## config.mk

```make
export PLATFORM = ihp-sg13g2
export DESIGN_NAME = mem_mgr_flat
export DESIGN_NICKNAME = d
export VERILOG_FILES = /design/src/rtl/mem_mgr_if.sv /design/src/rtl/mem_mgr.sv /design/src/flat_wrapper.sv
export SDC_FILE = /design/constraint.sdc
export NUM_CORES = 1
export LEC_CHECK = 0
export BUFFER_PORTS_ARGS = -buffer_cell sg13g2_buf_1
export CAP_MARGIN = 30
export CELL_PAD_IN_SITES_DETAIL_PLACEMENT = 1
export CELL_PAD_IN_SITES_GLOBAL_PLACEMENT = 2
export CORE_UTILIZATION = 38
export CTS_CLUSTER_DIAMETER = 200
export DETAILED_ROUTE_END_ITERATION = 16
export HOLD_SLACK_MARGIN = 0.15
export PLACE_DENSITY_LB_ADDON = 0.3
export SYNTH_ARGS = -nofsm -noshare
export SYNTH_HDL_FRONTEND = slang
export SYNTH_SLANG_ARGS = --single-unit
```

## constraint.sdc

```tcl
create_clock -name clk -period 3.75 [get_ports clk]
set_input_delay 0.1875 -clock clk [delete_from_list [all_inputs] [get_ports clk]]
set_output_delay 0.1875 -clock clk [all_outputs]
set_load 0.005 [all_outputs]
```

## src/rtl/mem_mgr_if.sv

```systemverilog
// Byte command/response link between the memory manager and its upstream byte transceiver.
interface mem_mgr_if;
  logic       rx_valid;
  logic [7:0] rx_data;
  logic       rx_ready;
  logic       tx_valid;
  logic [7:0] tx_data;
  logic       tx_ready;

  modport master (
    output rx_valid, rx_data, tx_ready,
    input  rx_ready, tx_valid, tx_data
  );

  modport slave (
    input  rx_valid, rx_data, tx_ready,
    output rx_ready, tx_valid, tx_data
  );
endinterface

```

## src/rtl/mem_mgr.sv

```systemverilog
// Owns the core run/halt state; while halted it loads/peeks memory and dumps registers over a byte link.
// Manager outputs are registered (LOAD write 1 cycle after handshake, READ reply 3 cycles); tx holds until accepted.
module mem_mgr #(
  parameter int MABL = 19
) (
  input  logic            clk,
  input  logic            rst,
  mem_mgr_if.slave        link,
  output logic            state,
  input  logic            cede,
  input  logic            core_we,
  input  logic [7:0]      core_wd,
  input  logic [MABL-1:0] core_ad,
  output logic [7:0]      core_rd,
  output logic            mem_we,
  output logic [7:0]      mem_wd,
  output logic [MABL-1:0] mem_ad,
  input  logic [7:0]      mem_rd,
  output logic [4:0]      memmgr_ra1,
  input  logic [31:0]     rf_rd1
);

  typedef enum logic [3:0] {
    S_IDLE, S_LEN, S_LOAD, S_ADDR, S_RDWAIT, S_RUN, S_DUMP, S_TX, S_ACK
  } fsm_t;

  localparam logic [MABL-1:0] PTR_ONE = MABL'(1);

  fsm_t            fsm_q, fsm_d;
  logic            run_q, run_d;
  logic            tx_vld_q, tx_vld_d;
  logic [7:0]      tx_dat_q, tx_dat_d;
  logic            we_q, we_d;
  logic [7:0]      wd_q, wd_d;
  logic [MABL-1:0] ad_q, ad_d;
  logic [MABL-1:0] ptr_q, ptr_d;
  logic [4:0]      ra_q, ra_d;
  logic [1:0]      cnt_q, cnt_d;
  logic [23:0]     sh_q, sh_d;
  logic [23:0]     rem_q, rem_d;
  logic [23:0]     word_q, word_d;
  logic            rd_ph_q, rd_ph_d;
  logic            dumping_q, dumping_d;

  logic            rx_fire;
  logic            tx_fire;
  logic [23:0]     sh_nxt;

  assign rx_fire = link.rx_valid & link.rx_ready;
  assign tx_fire = tx_vld_q & link.tx_ready;
  assign sh_nxt  = {sh_q[15:0], link.rx_data};

  assign link.rx_ready = (fsm_q == S_IDLE) || (fsm_q == S_LEN) ||
                         (fsm_q == S_ADDR) || (fsm_q == S_LOAD);
  assign link.tx_valid = tx_vld_q;
  assign link.tx_data  = tx_dat_q;

  assign state      = run_q;
  assign memmgr_ra1 = ra_q;
  assign core_rd    = mem_rd;
  // Mux follows the registered run bit, so it switches in the same cycle state does.
  assign mem_we = run_q ? core_we : we_q;
  assign mem_wd = run_q ? core_wd : wd_q;
  assign mem_ad = run_q ? core_ad : ad_q;

  always_ff @(posedge clk or posedge rst) begin
    if (rst) begin
      fsm_q     <= S_IDLE;
      run_q     <= 1'b0;
      tx_vld_q  <= 1'b0;
      tx_dat_q  <= '0;
      we_q      <= 1'b0;
      wd_q      <= '0;
      ad_q      <= '0;
      ptr_q     <= '0;
      ra_q      <= '0;
      cnt_q     <= '0;
      sh_q      <= '0;
      rem_q     <= '0;
      word_q    <= '0;
      rd_ph_q   <= 1'b0;
      dumping_q <= 1'b0;
    end else begin
      fsm_q     <= fsm_d;
      run_q     <= run_d;
      tx_vld_q  <= tx_vld_d;
      tx_dat_q  <= tx_dat_d;
      we_q      <= we_d;
      wd_q      <= wd_d;
      ad_q      <= ad_d;
      ptr_q     <= ptr_d;
      ra_q      <= ra_d;
      cnt_q     <= cnt_d;
      sh_q      <= sh_d;
      rem_q     <= rem_d;
      word_q    <= word_d;
      rd_ph_q   <= rd_ph_d;
      dumping_q <= dumping_d;
    end
  end

  always_comb begin
    fsm_d     = fsm_q;
    run_d     = run_q;
    tx_vld_d  = tx_vld_q;
    tx_dat_d  = tx_dat_q;
    we_d      = 1'b0;
    wd_d      = wd_q;
    ad_d      = ad_q;
    ptr_d     = ptr_q;
    ra_d      = ra_q;
    cnt_d     = cnt_q;
    sh_d      = sh_q;
    rem_d     = rem_q;
    word_d    = word_q;
    rd_ph_d   = rd_ph_q;
    dumping_d = dumping_q;

    unique case (fsm_q)
      S_IDLE: begin
        if (rx_fire) begin
          cnt_d = 2'd0;
          case (link.rx_data)
            8'h01: fsm_d = S_LEN;
            8'h02: begin
              fsm_d = S_RUN;
              run_d = 1'b1;
            end
            8'h03: begin
              fsm_d     = S_DUMP;
              ra_d      = 5'd0;
              dumping_d = 1'b1;
            end
            8'h04: fsm_d = S_ADDR;
            default: begin
              fsm_d    = S_ACK;
              tx_vld_d = 1'b1;
              tx_dat_d = 8'h3F;
            end
          endcase
        end
      end
      S_LEN: begin
        if (rx_fire) begin
          sh_d  = sh_nxt;
          cnt_d = cnt_q + 2'd1;
          if (cnt_q == 2'd2) begin
            ptr_d = '0;
            rem_d = sh_nxt;
            if (sh_nxt == 24'd0) begin
              fsm_d    = S_ACK;
              tx_vld_d = 1'b1;
              tx_dat_d = 8'h4B;
            end else begin
              fsm_d = S_LOAD;
            end
          end
        end
      end
      S_LOAD: begin
        if (rx_fire) begin
          we_d  = 1'b1;
          ad_d  = ptr_q;
          wd_d  = link.rx_data;
          ptr_d = ptr_q + PTR_ONE;
          rem_d = rem_q - 24'd1;
          if (rem_q == 24'd1) begin
            fsm_d    = S_ACK;
            tx_vld_d = 1'b1;
            tx_dat_d = 8'h4B;
          end
        end
      end
      S_ADDR: begin
        if (rx_fire) begin
          sh_d  = sh_nxt;
          cnt_d = cnt_q + 2'd1;
          if (cnt_q == 2'd2) begin
            ad_d      = sh_nxt[MABL-1:0];
            rd_ph_d   = 1'b0;
            dumping_d = 1'b0;
            fsm_d     = S_RDWAIT;
          end
        end
      end
      S_RDWAIT: begin
        // First cycle presents the address, second captures the synchronous read data.
        if (!rd_ph_q) begin
          rd_ph_d = 1'b1;
        end else begin
          tx_dat_d = mem_rd;
          tx_vld_d = 1'b1;
          fsm_d    = S_TX;
        end
      end
      S_RUN: begin
        if (cede) begin
          run_d    = 1'b0;
          tx_dat_d = 8'h48;
          fsm_d    = S_ACK;
        end
      end
      S_DUMP: begin
        word_d   = rf_rd1[31:8];
        tx_dat_d = rf_rd1[7:0];
        tx_vld_d = 1'b1;
        cnt_d    = 2'd0;
        fsm_d    = S_TX;
      end
      S_TX: begin
        if (tx_fire) begin
          if (!dumping_q) begin
            tx_vld_d = 1'b0;
            fsm_d    = S_IDLE;
          end else if (cnt_q != 2'd3) begin
            cnt_d    = cnt_q + 2'd1;
            tx_dat_d = word_q[7:0];
            word_d   = {8'h00, word_q[23:8]};
          end else if (ra_q == 5'd31) begin
            dumping_d = 1'b0;
            tx_dat_d  = 8'h4B;
            fsm_d     = S_ACK;
          end else begin
            ra_d     = ra_q + 5'd1;
            tx_vld_d = 1'b0;
            fsm_d    = S_DUMP;
          end
        end
      end
      S_ACK: begin
        // Entered from RUN with valid low: the halt ack is presented one cycle after state falls.
        if (!tx_vld_q) begin
          tx_vld_d = 1'b1;
        end else if (tx_fire) begin
          tx_vld_d = 1'b0;
          fsm_d    = S_IDLE;
        end
      end
      default: fsm_d = S_IDLE;
    endcase
  end

endmodule

```

## src/flat_wrapper.sv

```systemverilog
// flat-port wrapper written by rule: the top's interface ports become plain ports
module mem_mgr_flat 
#(
  parameter int MABL = 19
)
  (clk, rst, state, cede, core_we, core_wd, core_ad, core_rd, mem_we, mem_wd, mem_ad, mem_rd, memmgr_ra1, rf_rd1, link_rx_valid, link_rx_data, link_tx_ready, link_rx_ready, link_tx_valid, link_tx_data);
  mem_mgr_if link_i ();
  input  logic clk;
  input  logic rst;
  output logic state;
  input  logic cede;
  input  logic core_we;
  input  logic [7:0] core_wd;
  input  logic [MABL-1:0] core_ad;
  output logic [7:0] core_rd;
  output logic mem_we;
  output logic [7:0] mem_wd;
  output logic [MABL-1:0] mem_ad;
  input  logic [7:0] mem_rd;
  output logic [4:0] memmgr_ra1;
  input  logic [31:0] rf_rd1;
  input wire logic [$bits(link_i.rx_valid)-1:0] link_rx_valid;
  input wire logic [$bits(link_i.rx_data)-1:0] link_rx_data;
  input wire logic [$bits(link_i.tx_ready)-1:0] link_tx_ready;
  output wire logic [$bits(link_i.rx_ready)-1:0] link_rx_ready;
  output wire logic [$bits(link_i.tx_valid)-1:0] link_tx_valid;
  output wire logic [$bits(link_i.tx_data)-1:0] link_tx_data;
  assign link_i.rx_valid = link_rx_valid;
  assign link_i.rx_data = link_rx_data;
  assign link_i.tx_ready = link_tx_ready;
  assign link_rx_ready = link_i.rx_ready;
  assign link_tx_valid = link_i.tx_valid;
  assign link_tx_data = link_i.tx_data;
  mem_mgr #(.MABL(MABL)) u_core (.clk(clk), .rst(rst), .link(link_i), .state(state), .cede(cede), .core_we(core_we), .core_wd(core_wd), .core_ad(core_ad), .core_rd(core_rd), .mem_we(mem_we), .mem_wd(mem_wd), .mem_ad(mem_ad), .mem_rd(mem_rd), .memmgr_ra1(memmgr_ra1), .rf_rd1(rf_rd1));
endmodule
```

==> metrics.yaml, run 1 <==
clock_network:
  cts_buffer_depth: 3
  clock-sinks: 134
  post-cts-setup-buffers: 0
  clk-insertion-delay-late_ps: 370
  cts_tree: "built"
  clk_pin_slew_ps: 30
  numCtsBuffers: 49
  cts-root-buf: "buf_8"
  cts_htree_levels: 5
detailed_routing:
  dr.pass1.iters: 5
  num_vias: 6505
  routed_wl_mm: 33.4
  viasPerCell: 6.40
  ant_nets: 0
  wl_per_cell_um: 32.8
  drc: 0
  drt_iter0_markers: 255
sta:
  max_freq_ghz: 0.487
  slew_headroom: 0.787
  post-route-period-util: 0.548
  hold_slack_ps: 159
  final-hold-violation-count: 0
  tightest_slew_ps: 535
  rsz0062_at_grt: "no"
  fin_setup_tns_ps: 0
  slew_violations: 0
  skew_ps: 8.72
  drv_fanout: 1
  setup_viol: 0
  period_needed_ps: 2050
yosys:
  yosysSeqAreaShare: 0.475
  synthFlopType: "dfrbpq_1"
  synth.area.top_cells: "dfrbpq_1, mux2_1, o21ai_1"
  synth_cell_types: 33
  synth_cells: 805
  syn_avg_cell_area_um2: 17.2
  yosysTopAreaCell: "dfrbpq_1"
  synth-seq-cells: 134
  ys_warn_count: 1
  synth_top_area_share: 0.475
  syn_area_mm2: 0.0138
  synth_nets: 886
run_status:
  status: "finished, violations left"
  violations: "max-fanout violations"
die:
  start_util: 0.385
  tap_cells: 0
  fp.dieH_um: 226
  core_mm2: 0.0359
  row_count: 50
  fp.dieW_um: 226
  die-area_mm2: 0.0510
  top_level_ports: 133
final_layout:
  fin_nets: 1093
  area_growth_pct: 20.4
  multi_input_area_mm2: 0.00638
  seqCellArea_mm2: 0.00656
  n_antenna_cell: 0
  drive_gt1_frac: 0.0581
  layout_common_cells: "buf_1, dfrbpq_1, mux2_1"
  final_common_cell: "buf_1"
  nFillCells: 2374
pwr:
  ir_drop_mv: 4.76
  p_leak_uw: 1.23
  power_uw: 4690
  powerDensity_mw_per_mm2: 282
global_route:
  grt_usage: 0.0876
  grt_antenna_before_repair: 0
  grt_pass1_wl_mm: 51.5
  grt_pass1_vias: 7089
  grt_start_max_net_pins: 17
  overflow: 0
placed_design:
  hpwlAfterDp_mm: 25.4
  gp_congestion: 0.558
  port-buffer-count: 132
worst_setup_path:
  worstPathRequired_ps: 4000
  cp_max_fo: 8
  path_class: "input pin to flip-flop"
  worstPathArrival_ps: 2300
  worstSetupStartpointType: "input pin"
  critPathCaptureType: "flip-flop"
worst_hold_path:
  worst_hold_path_type: "input pin to flip-flop"
job:
  drv_cap: 0
## metrics by stage
step | setup WS, ps | cell area [um2] | std cells | util
after floorplan | 1070 | 13800 | 805 | -
after global placement | 1570 | 14600 | 931 | 0.407
after detailed placement | 1620 | 14600 | 931 | 0.407
after CTS | 1690 | 16700 | 1016 | 0.463
after global routing | 1480 | 16700 | 1016 | 0.463
final | 1700 | 16700 | 1016 | 0.463
## repair_timing
item                                    CTS  global route
hold endpoints to repair                 35             0
resized for setup                         0             0
hold buffers                             30             0
endpoints found under the setup margin    0             0
## worst max-delay path, cell delays in order
cell           delay [ps]
dlygate4sd3_1         360
buf_1                 160
nor4_2                310
nand2_1               180
nor3_1                220
o21ai_1               140
nor4_2                480
mux2_1                260
## layout make-up
cell class                 instances  share of cell area
clock inverter                     6             0.00196
inverter                          40              0.0131
timing repair buffer             232               0.117
sequential                       134               0.394
clock buffer                      49              0.0903
multi-input combinational        555               0.383
## synth_stat cells, types with 9 or more instances
cell / n
a21oi_1: 34
a22oi_1: 32
and2_1: 25
buf_1: 42
buf_2: 26
dfrbpq_1: 134
inv_1: 40
mux2_1: 121
nand2_1: 56
nand2b_1: 12
nand3_1: 32
nand4_1: 10
nor2_1: 53
nor2b_1: 9
nor3_1: 15
nor4_1: 11
o21ai_1: 77
xnor2_1: 10
## power by group
| group | internal [uW] | switching, uW | total, uW |
|---|---|---|---|
| Combinational | 273 | 309 | 582 |
| Clock | 1270 | 526 | 1790 |
| Sequential | 2170 | 147 | 2320 |
## worst paths after layout
kind | end | slack [ps] | start | cells after the start
max reg2reg | u_core.ad_q[0] | 1750 | u_core.fsm_q[2] | 7
min | u_core.rem_q[0] | 160 | link_rx_data[0] | 3
max in group asynchronous | u_core.wd_q[7] | 2660 | rst | 6
min in group asynchronous | u_core.memmgr_ra1[1] | 270 | rst | 3
max | u_core.link.tx_data[5] | 1700 | link_rx_data[4] | 8
min reg2reg | u_core.word_q[14] | 280 | u_core.word_q[14] | 2
## sequential cells by signal (all words and copies together), names as in the netlist
signal,flops
u_core.cnt_q,2
u_core.we_q,1
u_core.fsm_q,4
u_core.dumping_q,1
u_core.memmgr_ra1,5
u_core.word_q,24
u_core.rem_q,24
u_core.ad_q,19
u_core.wd_q,8
u_core.link.tx_data,8
u_core.link.tx_valid,1
u_core.rd_ph_q,1
u_core.ptr_q,19
u_core.state,1
u_core.sh_q,16
## routing by layer
metal / GRT usage / up-vias / wire length (um)
Metal1: - / 3348 / -
Metal2: 0.224 / 3091 / 18300
Metal3: 0.136 / 66 / 14600
Metal4: 0 / 0 / 481
Metal5: 0 / - / 0
## cell families after synthesis
group,after synthesis,share of synthesized area
mux,121,0.159
compound gates,156,0.111
xor+xnor,18,0.0189
simple gates,260,0.172
buf+inv,116,0.0645
flops,134,0.475
No activity file was read; power rests on OpenSTA's default activity.
==> run 2: changes to the inputs <==
--- a/config.mk
+++ b/config.mk
@@ -9,7 +9,7 @@
 export CAP_MARGIN = 30
 export CELL_PAD_IN_SITES_DETAIL_PLACEMENT = 1
 export CELL_PAD_IN_SITES_GLOBAL_PLACEMENT = 2
-export CORE_UTILIZATION = 38
+export CORE_UTILIZATION = 35
 export CTS_CLUSTER_DIAMETER = 200
 export DETAILED_ROUTE_END_ITERATION = 16
 export HOLD_SLACK_MARGIN = 0.15
==> constraint.sdc (replaced) <==
create_clock -name clk -period 1.7 [get_ports clk]
set_input_delay 0.085 -clock clk [delete_from_list [all_inputs] [get_ports clk]]
set_output_delay 0.085 -clock clk [all_outputs]
set_load 0.005 [all_outputs]
==> run 2 against run 1 <==
  * Critical path type is now flip-flop to flip-flop
  * Die area grew 7.2%
  * Largest power group unchanged
  * Sequential share of layout area shrank 1.9 points
  * First-iteration DRC count up 28%
  * Register-to-register slack worse by 1700 ps
  * Largest cell class unchanged
  * The flow still finishes with violations (max-fanout violations)
  * Critical path depth fell by 2
==> metrics.yaml, run 2 (synthesis results as in run 1) <==
pwr:
  p_int_uw: 8310  # +120%
  p_comb_frac: 0.147  # +0.023
  power_frac_seq: 0.474  # -0.020
  powerDensity_mw_per_mm2: 604  # +110%
  switching_share: 0.213  # +0.00364
  ir_drop_mv: 9.27  # +95%
  power.share.clock: 0.379  # -0.003
  p_leak_uw: 1.37  # +11%
  switchingPower_uw: 2250  # +130%
detailed_routing:
  viasPerCell: 6.20  # -3.2%
  wl_per_cell_um: 31.5  # -4.2%
  drc: 0  # unchanged
  routed_wl_mm: 34.3  # +2.7%
  ant_nets: 0  # unchanged
  dr.pass1.iters: 6  # +1
  drt_iter0_markers: 327  # +28%
  num_vias: 6752  # +3.8%
die:
  fp.dieW_um: 234  # +3.5%
  core_mm2: 0.0390  # +8.5%
  fp.dieH_um: 234  # +3.5%
  die-area_mm2: 0.0547  # +7.2%
  start_util: 0.355  # -0.0300
  tap_cells: 0  # unchanged
  row_count: 52  # +4.0%
  top_level_ports: 133  # unchanged
worst_setup_path:
  cpMaxStageDelayCell: "nor2b_1"
  path_class: "flip-flop to flip-flop"
  worstPathRequired_ps: 1940  # -2060 ps
  critPathCaptureType: "flip-flop"
  setup.worst_path.start: "u_core.fsm_q[2]"
  crit_path_frequent_cell: "mux2_1"
  r2r_setup_slack_ps: 100  # -1650 ps
  worstSetupStartpointType: "flip-flop"
  worstPathArrival_ps: 1850  # -450 ps
  setup.worst_path.end: "u_core.word_q[0]"
  reg2regPathDepth: 6  # -1
  cp_max_fo: 8  # unchanged
  max_stage_delay_ps: 320  # -160 ps
  crit_chain: "buf_2, nor2b_1, nand2_1, buf_1, mux2_1, mux2_1"
  r2r_end: "u_core.word_q[0]"
  worstReg2RegStart: "u_core.fsm_q[2]"
sta:
  fin_setup_tns_ps: 0  # unchanged
  rsz0062_at_grt: "no"
  slew_violations: 0  # unchanged
  setup_viol: 0  # unchanged
  drv_fanout: 1  # unchanged
  final-hold-violation-count: 0  # unchanged
  skew_ps: 18.7  # +9.95 ps
  tightest_slew_ps: 333  # -202 ps
  period_needed_ps: 1600
  post-route-period-util: 0.943
  max_freq_ghz: 0.624
  slew_headroom: 0.867  # +0.0804
run_status:
  status: "finished, violations left"
  violations: "max-fanout violations"
global_route:
  grt_start_max_net_pins: 17  # unchanged
  overflow: 0  # unchanged
  grt_usage: 0.0837  # -0.00393
  grt_pass1_vias: 7344  # +3.6%
  grt_antenna_before_repair: 0  # unchanged
  grt_pass1_wl_mm: 52.6  # +2.2%
clock_network:
  cts_htree_levels: 5  # unchanged
  clk_pin_slew_ps: 30  # about the same
  cts-root-buf: "buf_8"
  cts_tree: "built"
  clock-sinks: 134  # unchanged
  cts_buffer_depth: 3  # unchanged
  numCtsBuffers: 49  # unchanged
  clk-insertion-delay-late_ps: 380  # about the same
final_layout:
  nFillCells: 2638  # +11%
  layout_common_cells: "buf_1, dfrbpq_1, mux2_1"
  final_cell_area_mm2: 0.0175  # +5.0%
  seqCellArea_mm2: 0.00656  # unchanged
  utilization: 0.449  # -0.0148
  final_common_cell: "buf_1"
  area_growth_pct: 26.4
  drive_gt1_frac: 0.0808  # +0.0227
  multi_input_area_mm2: 0.00640  # +0.43%
  layout.cells.non_filler: 1089  # +7.2%
  fin_nets: 1166  # +6.7%
  largestRegisters: "u_core.rem_q x24, u_core.word_q x24"
  n_antenna_cell: 0  # unchanged
worst_hold_path:
  worst_hold_path_type: "input pin to flip-flop"
placed_design:
  port-buffer-count: 132  # unchanged
  hpwlAfterDp_mm: 26.5  # +4.2%
  dp_cells: 982  # +5.5%
  place_area_mm2: 0.0151  # +3.1%
  gp_congestion: 0.558  # about the same
job:
  drv_cap: 0  # unchanged
## run 2: stage by stage
stage / hold slack, ps / total power [uW] / setup slack, ps
finish: 184 / 10600 / 96.8
global route: 203 / 10900 / 8.73
CTS: 160 / 10600 / 18.1
global placement: 260 / 6470 / 80.5
detailed placement: 263 / 6480 / 72.5
floorplan: 157 / 5930 / 236
## run 2: critical path, delay by kind of cell, from the launching register on
family        cells  cell delay, ps
buf+inv           2             380
flops             1             260
mux               2             280
simple gates      2             570
## run 2: how the worst min path moves through the flow
stage          startpoint  slack (ps)                endpoint  cells after the start
4_1_cts         mem_rd[6]         160  u_core.link.tx_data[6]                      5
3_3_place_gp         cede         260            u_core.state                      2
2_1_floorplan        cede         160            u_core.state                      1
5_1_grt         mem_rd[6]         200  u_core.link.tx_data[6]                      5
6_report        mem_rd[6]         180  u_core.link.tx_data[6]                      5
3_5_place_dp         cede         260            u_core.state                      2
## run 2: area by class of cell
type | instances | share of cell area
flip-flops and latches | 134 | 0.376
multi-input cells | 555 | 0.366
repair buffers | 305 | 0.158
clock buffers | 49 | 0.0860
inverters | 40 | 0.0126
clock inverters | 6 | 0.00187
## run 2: metal layers
layer / vias up / routed length (um) / track usage
Metal1: 3494 / - / -
Metal2: 3172 / 18900 / 0.212
Metal3: 84 / 14800 / 0.129
Metal4: 2 / 613 / 0.00200
Metal5: - / 12 / 0
## run 2: what timing repair did
| item | CTS | global route |
|---|---|---|
| endpoints found under the hold margin | 57 | 0 |
| gates resized for setup | 0 | 5 |
| setup endpoints to repair | 0 | 14 |
| hold buffers | 50 | 0 |
| setup buffers | 0 | 2 |
## run 2: power by group through the flow
stage	Sequential, uW	Combinational (uW)	Clock, uW
detailed placement	5030	1450	0
CTS	5000	1540	4030
global route	5030	1710	4200
finish	5000	1550	4000
global placement	5020	1450	0
floorplan	4950	978	0
